`config.mk`:
```
export PLATFORM = asap7
export DESIGN_NAME = pipeline_stall_controller
export DESIGN_NICKNAME = d
export VERILOG_FILES = /design/src/rtl/pipeline_stall_controller_pkg.sv /design/src/rtl/pipeline_stall_controller_sat_counter.sv /design/src/rtl/pipeline_stall_controller.sv
export SDC_FILE = /design/constraint.sdc
export NUM_CORES = 1
export LEC_CHECK = 0
export BUFFER_PORTS_ARGS = -buffer_cell BUFx2_ASAP7_75t_R
export CAP_MARGIN = 20
export CORE_ASPECT_RATIO = 0.9
export CORE_MARGIN = 2.5
export CORE_UTILIZATION = 56
export CORNER = BC
export CTS_BUF_LIST = BUFx4_ASAP7_75t_R
export CTS_CLUSTER_DIAMETER = 8
export DETAILED_ROUTE_END_ITERATION = 10
export PLACE_DENSITY = 0.92
export SYNTH_ARGS = -nofsm -noshare
export SYNTH_HDL_FRONTEND = slang
export SYNTH_SLANG_ARGS = --single-unit
export TNS_END_PERCENT = 5
```
`constraint.sdc`:
```
# times in ps, capacitances in fF
create_clock -name Clk -period 320 [get_ports Clk]
set_input_delay 32 -clock Clk [delete_from_list [all_inputs] [get_ports Clk]]
set_output_delay 32 -clock Clk [all_outputs]
set_load 2 [all_outputs]
```
`src/rtl/pipeline_stall_controller_pkg.sv`:
```
// Shared definitions for the pipeline stall controller: FSM encoding and
// default hazard/timeout parameters.
package pipeline_stall_controller_pkg;

  typedef enum logic [1:0] {
    ST_RUN      = 2'd0,
    ST_MEM_WAIT = 2'd1,
    ST_ERROR    = 2'd2
  } state_e;

  localparam int          DEF_TIMEOUT_CYC = 255;
  localparam logic [4:0]  DEF_ZERO_REG    = 5'd31;
  localparam int          WAIT_W          = 8;
  localparam int          STALL_W         = 16;

endpackage

```
`src/rtl/pipeline_stall_controller_sat_counter.sv`:
```
// Saturating up-counter with enable and asynchronous clear; holds at all-ones.
module sat_counter #(
  parameter int W = 16
) (
  input  logic         clk_i,
  input  logic         clr_i,
  input  logic         en_i,
  output logic [W-1:0] cnt_o
);

  logic [W-1:0] cnt_q;
  logic [W-1:0] cnt_d;

  always_comb begin
    cnt_d = cnt_q;
    if (en_i && (cnt_q != {W{1'b1}})) begin
      cnt_d = cnt_q + {{(W-1){1'b0}}, 1'b1};
    end
  end

  always_ff @(posedge clk_i or posedge clr_i) begin
    if (clr_i) begin
      cnt_q <= '0;
    end else begin
      cnt_q <= cnt_d;
    end
  end

  assign cnt_o = cnt_q;

endmodule

```
`src/rtl/pipeline_stall_controller.sv`:
```
// Hazard and memory-wait stall control for a 5-stage pipeline: freezes,
// flushes and redirects the pipeline registers from one combinational decision.
module pipeline_stall_controller
  import pipeline_stall_controller_pkg::*;
#(
  parameter int         TIMEOUT_CYC = DEF_TIMEOUT_CYC,
  parameter logic [4:0] ZERO_REG    = DEF_ZERO_REG
) (
  input  logic        Clk,
  input  logic        Reset,
  input  logic        IDEX_MemRead,
  input  logic [4:0]  IDEX_rd,
  input  logic [4:0]  IFID_rn,
  input  logic [4:0]  IFID_rm,
  input  logic        EXMEM_BranchTaken,
  input  logic        DMem_Req,
  input  logic        DMem_Ready,
  output logic        PC_WriteEn,
  output logic        IFID_WriteEn,
  output logic        IFID_Flush,
  output logic        IDEX_Flush,
  output logic        EXMEM_Flush,
  output logic        Pipe_Hold,
  output logic        PC_SelBranch,
  output logic        Mem_Timeout,
  output logic [15:0] Stall_Cycles,
  output logic [1:0]  dbg_state_o
);

  // Memory handshake: an access is presented with DMem_Req and completes in
  // the first cycle DMem_Ready is high; until then the whole pipe is held.
  localparam logic [WAIT_W-1:0] WAIT_LAST = WAIT_W'(TIMEOUT_CYC - 1);

  state_e            state_q, state_d;
  logic [WAIT_W-1:0] wait_q, wait_d;
  logic              mem_hold;
  logic              load_use;

  assign load_use = IDEX_MemRead && (IDEX_rd != ZERO_REG) &&
                    ((IDEX_rd == IFID_rn) || (IDEX_rd == IFID_rm));

  always_comb begin
    state_d  = state_q;
    wait_d   = wait_q;
    mem_hold = 1'b0;
    case (state_q)
      ST_RUN: begin
        if (DMem_Req && !DMem_Ready) begin
          mem_hold = 1'b1;
          state_d  = ST_MEM_WAIT;
          wait_d   = '0;
        end
      end
      ST_MEM_WAIT: begin
        if (!DMem_Ready) begin
          mem_hold = 1'b1;
          wait_d   = wait_q + 1'b1;
          if (wait_q == WAIT_LAST) begin
            state_d = ST_ERROR;
          end
        end else begin
          state_d = ST_RUN;
        end
      end
      ST_ERROR: begin
        mem_hold = 1'b1;
      end
      default: begin
        state_d = ST_RUN;
      end
    endcase
  end

  // A branch seen while held stays latched in EX/MEM, so it is simply acted
  // on in the first unheld cycle.
  always_comb begin
    PC_WriteEn   = 1'b1;
    IFID_WriteEn = 1'b1;
    IFID_Flush   = 1'b0;
    IDEX_Flush   = 1'b0;
    EXMEM_Flush  = 1'b0;
    Pipe_Hold    = 1'b0;
    PC_SelBranch = 1'b0;
    if (Reset || mem_hold) begin
      PC_WriteEn   = 1'b0;
      IFID_WriteEn = 1'b0;
      Pipe_Hold    = 1'b1;
    end else if (EXMEM_BranchTaken) begin
      PC_SelBranch = 1'b1;
      IFID_Flush   = 1'b1;
      IDEX_Flush   = 1'b1;
      EXMEM_Flush  = 1'b1;
    end else if (load_use) begin
      PC_WriteEn   = 1'b0;
      IFID_WriteEn = 1'b0;
      IDEX_Flush   = 1'b1;
    end
  end

  always_ff @(posedge Clk or posedge Reset) begin
    if (Reset) begin
      state_q <= ST_RUN;
      wait_q  <= '0;
    end else begin
      state_q <= state_d;
      wait_q  <= wait_d;
    end
  end

  assign Mem_Timeout = (state_q == ST_ERROR);
  assign dbg_state_o = state_q;

  sat_counter #(
    .W (STALL_W)
  ) u_stall_cnt (
    .clk_i (Clk),
    .clr_i (Reset),
    .en_i  (!PC_WriteEn),
    .cnt_o (Stall_Cycles)
  );

endmodule

```
==> results.sh, run 1 <==
export IMPL_status="finished, final reports clean"
export IMPL_combPwrFrac_pct=37.0
export IMPL_dieArea_sq_um=135
export IMPL_fin_nets=259
export IMPL_ys_seq_area_share_pct=40.4
export IMPL_fill_cells=204
export IMPL_ys_warn_count=1
export IMPL_swShare_pct=37.4
export IMPL_clock_latency_ps=41
export IMPL_port_buffers=46
export IMPL_die_h_um=11.3
export IMPL_wl_per_cell_um=1.75
export IMPL_hp_class="primary input to asynchronous set/reset pin"
export IMPL_ctsResizeCount=0
export IMPL_post_cts_setup_buffers=0
export IMPL_die_w_um=12.0
export IMPL_grt_pass1_vias=1596
export IMPL_area_growth_pct=23.3
export IMPL_totalWireLength_um=493
export IMPL_vias=1733
export IMPL_dr_wl_m3_um=224
export IMPL_finalCritPeriodShare_pct=85.6
export IMPL_multiInputGateArea_sq_um=12.6
export IMPL_postSynthAreaPerCell_sq_um=0.146
export IMPL_p_int_uw=184
export IMPL_viasPerCell=6.17
export IMPL_postCtsHoldBufs=0
export IMPL_antenna_cells=0
export IMPL_drv_cap=0
export IMPL_start_kind="flip-flop"
export IMPL_drv_slew=0
export IMPL_worst_pin_slew_ps=104
export IMPL_drive_gt1_share_pct=39.2
export IMPL_p_switching_uw=110
export IMPL_hold_viol=0
export IMPL_clock_path_buffers=2
export IMPL_syn_area_sq_um=24.4
export IMPL_crit_type="flip-flop to primary output"
export IMPL_route_m4_wl_um=89
export IMPL_gp_congestion=0.518
export IMPL_hold_ws_ps=14.7
export IMPL_drt_pass1_iter_count=3
export IMPL_finalCriticalPeriod_ps=274
export IMPL_fin_setup_tns_ps=0
export IMPL_wl_m2_um=149
export IMPL_power_leakage_nw=19.5
export IMPL_io_pins=47
export IMPL_ant_nets=0
export IMPL_htree_levels=1
export IMPL_slew_headroom_pct=67.4
export IMPL_root_buffer="BUFx4"
export IMPL_arrival_ps=242
export IMPL_power_density_nw_per_um2=9740
export IMPL_required_ps=288
export IMPL_synth_cell_types=31
export IMPL_grt_pass1_wl_um=772
export IMPL_regArea_sq_um=9.86
export IMPL_cts_buffers_inserted=3
export IMPL_clkPwrFrac_pct=21.2
export IMPL_drcViolationCount=0
export IMPL_worst_clock_skew_ps=2.65
export IMPL_rsz0062_at_grt="no"
export IMPL_cts_tree="done"
export IMPL_seqPwrFrac_pct=41.8
export IMPL_drt_iter0_drc=71
export IMPL_worst_path_max_fanout=19
export IMPL_std_cell_rows=22
export IMPL_synth_ff_latch_count=26
export IMPL_core_sq_um=41.1
export IMPL_cts_sinks=26
export IMPL_setup_viol=0
export IMPL_grt_max_degree=27
export IMPL_grt_use_total_pct=4.48
export IMPL_syn_inst=167
export IMPL_worst_setup_path_end_kind="primary output"
export IMPL_dp_hpwl_um=416
export IMPL_vdd_drop_max_v=0.00372
export IMPL_fmax_mhz=3650
export IMPL_initial_core_util_pct=59.4
export IMPL_clkSlewWorstSetupHoldPaths_ps=21
export IMPL_overflow=0
[flip-flops by register name, indices dropped and copies added (netlist names)]
signal	cells
wait_q	8
dbg_state_o	2
u_stall_cnt.cnt_o	16
[cells by family (layout without fill, tap and decap cells)]
group | count (synthesis) | in the layout | synth area share [%]
compound gates | 32 | 32 | 15.6
xor+xnor | 23 | 23 | 15.7
buf+inv | 37 | 82 | 7.65
flops | 26 | 26 | 40.4
other cells | 1 | 26 | 0.179
simple gates | 48 | 48 | 20.5
[per-stage QoR]
stage | area [sq um] | util, % | setup slack [ps] | power, mW | std cells
after floorplan | 25.5 | - | 82.3 | 0.207 | 192
after global placement | 29.7 | 72.3 | 71.4 | 0.234 | 277
after detailed placement | 29.7 | 72.3 | 67.3 | 0.235 | 277
after CTS | 30.1 | 73.3 | 47.4 | 0.295 | 281
after global routing | 30.1 | 73.3 | 37.8 | 0.304 | 281
final | 30.1 | 73.3 | 46.0 | 0.293 | 281
[area by class of cell]
cell class	count	area share [%]
inverters	31	4.51
tie cells	26	3.78
repair buffers	47	11.4
flip-flops and latches	26	32.8
clock inverters	1	0.242
well taps	44	4.27
clock buffers	3	1.02
multi-input cells	103	42.0
[cell usage after synthesis]
| cell type | instances | area (sq um) |
|---|---|---|
| BUFx6f | 1 | 0.146 |
| OR3x1 | 4 | 0.350 |
| AND4x1 | 2 | 0.204 |
| AO211x2 | 1 | 0.233 |
| OAI21x1 | 6 | 0.700 |
| OR4x1 | 4 | 0.408 |
| BUFx2 | 5 | 0.365 |
| AOI211x1 | 1 | 0.175 |
| AOI21x1 | 4 | 0.467 |
| DFFASRHQNx1 | 26 | 9.86 |
| XOR2x2 | 12 | 1.92 |
| NAND2x1 | 6 | 0.525 |
| TIEHIx1 | 1 | 0.0437 |
| AND5x1 | 1 | 0.117 |
| OA21x2 | 4 | 0.408 |
| NOR2x1 | 4 | 0.350 |
| XNOR2x2 | 2 | 0.321 |
| AO22x1 | 1 | 0.131 |
| OA211x2 | 11 | 1.28 |
| AOI22x1 | 1 | 0.146 |
| NOR3x1 | 3 | 0.481 |
| XNOR2x1 | 9 | 1.57 |
| AO21x1 | 3 | 0.262 |
| INVx1 | 31 | 1.36 |
| OR2x6 | 1 | 0.175 |
| OR5x1 | 6 | 0.700 |
| AND3x1 | 6 | 0.525 |
| OR3x4 | 2 | 0.262 |
| OR4x2 | 4 | 0.467 |
| AND2x2 | 4 | 0.350 |
| OR2x2 | 1 | 0.0875 |
[per-layer routing]
layer | part of all wire, % | up-vias | global-route usage, %
M7 | 0 | - | 0
M6 | 0 | 0 | 0
M5 | 5.9 | 0 | 2.06
M4 | 18 | 29 | 3.41
M3 | 45 | 132 | 8.44
M2 | 30 | 905 | 8.21
M1 | - | 667 | -
[placed cells by master, fill, tap and decap left out, types with 4 or more instances in the layout]
cell type     n
OR4x2         4
XOR2x2       12
DFFASRHQNx1  26
OA21x2        4
INVx1        31
OR3x1         4
OR5x1         6
NAND2x1       6
AND3x1        6
TIEHIx1      26
NOR2x1        4
BUFx2        46
AOI21x1       4
XNOR2x1       9
OAI21x1       6
OA211x2      11
AND2x2        4
OR4x1         4
[critical path, stage by stage, from the launching register on]
cell         delay (ps)
DFFASRHQNx1          53
INVx1                18
AO211x2              30
NAND2x1              54
INVx1                12
OA21x2               16
BUFx2                16
[power by group through the flow]
stage / clock [mW] / sequential (mW) / combinational, mW
final: 0.0621 / 0.122 / 0.109
after global routing: 0.0666 / 0.123 / 0.115
after CTS: 0.0630 / 0.122 / 0.110
after detailed placement: 0 / 0.126 / 0.110
after global placement: 0 / 0.125 / 0.108
after floorplan: 0 / 0.124 / 0.0829
[final timing paths]
check                                      startpoint                     to  slack [ps]  cells after the start
worst max-delay path                   dbg_state_o[1]             IDEX_Flush          46                      6
worst min-delay path                            Reset              wait_q[3]          15                      3
worst max register to register   u_stall_cnt.cnt_o[1]  u_stall_cnt.cnt_o[12]          63                      5
worst min register to register  u_stall_cnt.cnt_o[15]  u_stall_cnt.cnt_o[15]          42                      1
max in group asynchronous                       Reset   u_stall_cnt.cnt_o[0]         288                      3
min in group Clk                           DMem_Ready         dbg_state_o[0]          21                      3
(Power assumes the default switching activity.)
==> run 2: changes to the inputs <==
- PLACE_DENSITY: 0.92 -> 0.91
- SYNTH_HIERARCHICAL: not set -> 1
- SYNTH_MINIMUM_KEEP_SIZE: not set -> 0
==> results.sh, run 2 <==
export IMPL_rsz0062_at_grt="no"
export IMPL_critPathSlowestCell="DFFASRHQNx1"
export IMPL_viasPerCell=6.60
export IMPL_dp_hpwl_um=471
export IMPL_antenna_cells=0
export IMPL_finalCritPeriodShare_pct=82.8
export IMPL_cts_sinks=26
export IMPL_max_stage_delay_ps=64
export IMPL_clkSlewWorstSetupHoldPaths_ps=19
export IMPL_final_cell_mix="BUFx2, INVx1, DFFASRHQNx1, TIEHIx1"
export IMPL_dieArea_sq_um=137
export IMPL_postSynthAreaPerCell_sq_um=0.140
export IMPL_synthArstFlopShare_pct=100
export IMPL_finalCriticalPeriod_ps=265
export IMPL_hp_class="primary input to asynchronous set/reset pin"
export IMPL_fmax_mhz=3770
export IMPL_combPwrFrac_pct=47.7
export IMPL_cts_buffers_inserted=3
export IMPL_vdd_drop_max_v=0.00644
export IMPL_ctsResizeCount=0
export IMPL_power_density_nw_per_um2=16600
export IMPL_swShare_pct=39.0
export IMPL_worst_path_max_fanout=6
export IMPL_required_ps=347
export IMPL_drcViolationCount=0
export IMPL_drv_cap=0
export IMPL_htree_levels=1
export IMPL_core_sq_um=41.7
export IMPL_start_kind="flip-flop"
export IMPL_vias=1921
export IMPL_clkPwrFrac_pct=11.3
export IMPL_synth_most_common_cell="INVx1"
export IMPL_path_delay_family="simple AND/OR/NAND/NOR gates"
export IMPL_cp_cell_sequence="INVx5 > OA211x2 > OR3x1 > AO21x2 > INVx1 > OR3x1 > OR5x1 > XNOR2x1"
export IMPL_gp_congestion=0.540
export IMPL_std_cell_rows=22
export IMPL_cts_tree="done"
export IMPL_totalWireLength_um=552
export IMPL_post_cts_setup_buffers=0
export IMPL_io_pins=47
export IMPL_synth_ff_latch_count=26
export IMPL_p_total_uw=508
export IMPL_yosys_area_top_type="DFFASRHQNx1"
export IMPL_synthTopCellsByCount="INVx1, DFFASRHQNx1, OR4x1, XOR2x2"
export IMPL_finalInstanceArea_sq_um=30.6
export IMPL_setup_viol=0
export IMPL_area_growth_pct=21.1
export IMPL_hold_viol=0
export IMPL_grt_max_degree=17
export IMPL_largest_reg_flops=16
export IMPL_wl_per_cell_um=1.90
export IMPL_place_area_sq_um=30.3
export IMPL_fin_setup_tns_ps=0
export IMPL_ys_warn_count=33
export IMPL_postCtsHoldBufs=0
export IMPL_p_int_uw=310
export IMPL_p_switching_uw=198
export IMPL_power_leakage_nw=15.8
export IMPL_seqPwrFrac_pct=41.0
export IMPL_synth_flop_cell="DFFASRHQNx1"
export IMPL_fin_nets=270
export IMPL_synth_area_leaders="DFFASRHQNx1, XOR2x2, XNOR2x2, INVx1, OR4x1"
export IMPL_rrSetupSlack_ps=55
export IMPL_fin_cells=291
export IMPL_syn_inst=180
export IMPL_synth_top_area_share_pct=39.0
export IMPL_ys_seq_area_share_pct=39.0
export IMPL_worst_setup_path_end_kind="flip-flop"
export IMPL_port_buffers=46
export IMPL_dp_cells=288
export IMPL_grt_pass1_wl_um=844
export IMPL_slew_headroom_pct=69.5
export IMPL_worst_clock_skew_ps=2.43
export IMPL_drive_gt1_share_pct=39.7
export IMPL_die_h_um=11.4
export IMPL_crit_type="flip-flop to flip-flop"
export IMPL_ant_nets=0
export IMPL_clock_path_buffers=2
export IMPL_worst_path_buf_inv=2
export IMPL_reg2regPathDepth=8
export IMPL_clock_latency_ps=40
export IMPL_grt_pass1_vias=1709
export IMPL_initial_core_util_pct=60.6
export IMPL_syn_area_sq_um=25.3
export IMPL_final_common_cell="BUFx2"
export IMPL_overflow=0
export IMPL_grt_use_total_pct=4.77
export IMPL_r2r_start="dbg_state_o[0]"
export IMPL_worst_pin_slew_ps=97.6
export IMPL_root_buffer="BUFx4"
export IMPL_critical_path_most_common_cell="OR3x1"
export IMPL_drt_iter0_drc=56
export IMPL_die_w_um=12.1
export IMPL_status="finished, final reports clean"
export IMPL_drv_slew=0
export IMPL_synth_cell_types=35
export IMPL_reg2reg_to="u_stall_cnt/cnt_o[14]"
export IMPL_drt_pass1_iter_count=4
export IMPL_arrival_ps=292
-- run 2: changes by cell type after synthesis, sizes merged, moves of 2 or more --
| cell | delta |
|---|---|
| OR3 | +5 |
| INV | +3 |
| NAND2 | -4 |
| OR5 | +2 |
| AO21 | +4 |
| NOR3 | -2 |
| OR4 | +5 |
| NOR2 | +5 |
| AND3 | +2 |
| AO31 | +2 |
| OA211 | -8 |
| OAI21 | -4 |
| AND2 | -2 |
| OR2 | +4 |
-- run 2: metrics by stage --
step / setup slack, ps / hold WS [ps] / util, %
global placement: 66.9 / 40.0 / 72.7
global route: 50.2 / 7.69 / 73.4
floorplan: 65.8 / 30.1 / -
detailed placement: 61.7 / 40.3 / 72.7
finish: 55.1 / 6.56 / 73.4
CTS: 58.0 / 6.66 / 73.4
-- run 2: worst max-delay path by stage --
stage                    from                    end  depth (start not counted)
3_3_place_gp   dbg_state_o[0]  u_stall_cnt/cnt_o[14]                          8
6_report       dbg_state_o[0]  u_stall_cnt/cnt_o[14]                          8
3_5_place_dp   dbg_state_o[0]  u_stall_cnt/cnt_o[10]                          8
5_1_grt        dbg_state_o[0]  u_stall_cnt/cnt_o[14]                          8
2_1_floorplan  dbg_state_o[0]  u_stall_cnt/cnt_o[10]                         10
4_1_cts        dbg_state_o[0]  u_stall_cnt/cnt_o[14]                          8
-- run 2: layout make-up --
| type | instances | area [sq um] |
|---|---|---|
| multi-input cells | 112 | 13.1 |
| fillers | 208 | 11.1 |
| flip-flops and latches | 26 | 9.86 |
| repair buffers | 46 | 3.35 |
| inverters | 34 | 1.56 |
| well taps | 44 | 1.28 |
| tie cells | 26 | 1.14 |
| clock buffers | 3 | 0.306 |
-- run 2: power by group through the flow --
stage                     registers (mW)  logic, mW  clock network [mW]
after global placement             0.210      0.241                   0
after CTS                          0.208      0.245              0.0576
after detailed placement           0.212      0.244                   0
after global routing               0.212      0.255              0.0615
final                              0.208      0.243              0.0575
after floorplan                    0.205      0.190                   0
-- run 2: routing by layer --
layer	vias to the layer above	track usage (%)	wire length (um)	part of all wire, %
M4	23	4.25	108	20
M6	0	0	0	0
M5	0	1.83	32	5.8
M3	166	8.74	249	45
M1	712	-	-	-
M7	-	0	0	0
M2	1020	8.71	160	29
-- run 2: cells by family after synthesis --
family / synth area share (%)
AND/OR/NAND/NOR: 25.1
buffers and inverters: 8.77
flip-flops: 39.0
AO/OA/AOI/OAI: 12.0
XOR/XNOR: 14.8
other: 0.346
==> run 3: changes to the inputs <==
- clock period: 320 -> 265 ps (I/O delays scaled with it)
==> results.sh, run 3 (same netlist as run 2, synthesis figures left out) <==
export IMPL_status="finished, final reports clean"
export IMPL_worst_setup_path_end_kind="primary output"
export IMPL_antenna_cells=0
export IMPL_grt_busiest_layer="M2"
export IMPL_critPathCapture="EXMEM_Flush"
export IMPL_rrSetupSlack_ps=18
export IMPL_start_kind="flip-flop"
export IMPL_die_h_um=11.4
export IMPL_hold_viol=0
export IMPL_drv_slew=0
export IMPL_grt_pass1_vias=1680
export IMPL_clock_path_buffers=2
export IMPL_p_total_uw=618
export IMPL_gp_congestion=0.528
export IMPL_worst_path_max_fanout=6
export IMPL_viasPerCell=6.43
export IMPL_vias=1891
export IMPL_setup_viol=0
export IMPL_arrival_ps=221
export IMPL_std_cell_rows=22
export IMPL_worst_pin_slew_ps=94.9
export IMPL_overflow=0
export IMPL_finalCritPeriodShare_pct=93.5
export IMPL_htree_levels=1
export IMPL_io_pins=47
export IMPL_reg2regPathDepth=8
export IMPL_power_density_nw_per_um2=20000
export IMPL_fmax_mhz=4040
export IMPL_dr_wl_m3_um=223
export IMPL_required_ps=239
export IMPL_dieArea_sq_um=137
export IMPL_dp_hpwl_um=444
export IMPL_final_cell_mix="BUFx2, INVx1, DFFASRHQNx1, TIEHIx1"
export IMPL_ant_nets=0
export IMPL_cts_buffers_inserted=3
export IMPL_initial_core_util_pct=60.6
export IMPL_totalWireLength_um=514
export IMPL_power_leakage_nw=16.0
export IMPL_worst_clock_skew_ps=2.20
export IMPL_grt_max_degree=17
export IMPL_wl_per_cell_um=1.75
export IMPL_slew_headroom_pct=70.3
export IMPL_drt_pass1_iter_count=2
export IMPL_cts_tree="done"
export IMPL_die_w_um=12.1
export IMPL_finalCriticalPeriod_ps=248
export IMPL_clkSlewWorstSetupHoldPaths_ps=21
export IMPL_grt_m3_usage_pct=8.17
export IMPL_root_buffer="BUFx4"
export IMPL_hp_class="primary input to flip-flop"
export IMPL_reg2reg_to="u_stall_cnt/cnt_o[14]"
export IMPL_clock_latency_ps=41
export IMPL_grt_use_total_pct=4.57
export IMPL_wl_m2_um=159
export IMPL_utilization_pct=74.0
export IMPL_rsz0062_at_grt="no"
export IMPL_port_buffers=46
export IMPL_fin_setup_tns_ps=0
export IMPL_fin_nets=272
export IMPL_drive_gt1_share_pct=40.4
export IMPL_hold_depth=3
export IMPL_area_growth_pct=22.0
export IMPL_r2r_start="dbg_state_o[0]"
export IMPL_crit_type="flip-flop to primary output"
export IMPL_route_m4_wl_um=103
export IMPL_vdd_drop_max_v=0.00890
export IMPL_largest_reg_flops=16
export IMPL_grt_pass1_wl_um=811
export IMPL_drcViolationCount=0
export IMPL_critPathLaunch="dbg_state_o[0]"
export IMPL_use_m4_pct=4.05
export IMPL_ctsResizeCount=0
export IMPL_drt_iter0_drc=71
export IMPL_grt_m2_usage_pct=8.53
export IMPL_drv_cap=0
export IMPL_cts_sinks=26
export IMPL_core_sq_um=41.7
export IMPL_final_common_cell="BUFx2"
==> run 3: cell types whose count changed in the layout (fill, tap and decap cells not counted), sizes merged <==
cell | before | now
BUF | 49 | 51
INV | 34 | 35
==> run 3: layout make-up <==
type | count | area (sq um)
Sequential cell | 26 | 9.86
Clock inverter | 1 | 0.0729
Tie cell | 26 | 1.14
Clock buffer | 3 | 0.306
Inverter | 34 | 1.56
Fill cell | 220 | 10.9
Timing Repair Buffer | 48 | 3.51
Tap cell | 44 | 1.28
Multi-Input combinational cell | 112 | 13.1
==> run 3: worst min path at each step <==
stage / startpoint / endpoint / slack [ps]
3_5_place_dp: u_stall_cnt/cnt_o[15] / u_stall_cnt/cnt_o[15] / 40
4_1_cts: DMem_Req / dbg_state_o[0] / 11
6_report: DMem_Req / dbg_state_o[0] / 11
5_1_grt: DMem_Req / dbg_state_o[0] / 11
3_3_place_gp: u_stall_cnt/cnt_o[15] / u_stall_cnt/cnt_o[15] / 40
2_1_floorplan: Reset / dbg_state_o[0] / 25
==> run 3: what timing repair did <==
item	4_1_cts	5_1_grt
hold endpoints to repair	10	0
hold buffers	1	0
setup buffers	0	0
==> run 3: where the power goes <==
| group | internal [mW] | switching (mW) | total (mW) |
|---|---|---|---|
| combinational | 0.153 | 0.138 | 0.291 |
| sequential | 0.194 | 0.0571 | 0.251 |
| clock | 0.0295 | 0.0461 | 0.0756 |
| total | 0.377 | 0.241 | 0.618 |
==> run 3: worst max-delay path, cell delays in order (launching register included) <==
cell and delay, ps:
DFFASRHQNx1 64, INVx5 9, OA211x2 32, OR3x1 26
BUFx3 17, NOR2x1 11, BUFx2 18
==> run 3: layer usage <==
layer | vias up | share of wire (%)
M2 | 1006 | 31
M1 | 718 | -
M7 | - | 0
M4 | 26 | 20
M6 | 0 | 0
M5 | 0 | 5.3
M3 | 141 | 43
==> run 3: metrics by stage <==
step | area [sq um] | setup WS [ps] | instances | hold slack, ps
after floorplan | 26.3 | 10.8 | 204 | 24.6
after global placement | 30.4 | 26.4 | 289 | 40.0
after detailed placement | 30.4 | 23.7 | 289 | 39.9
after CTS | 30.8 | 18.2 | 294 | 11.1
after global routing | 30.8 | 11.6 | 294 | 10.8
final | 30.8 | 17.3 | 294 | 10.8
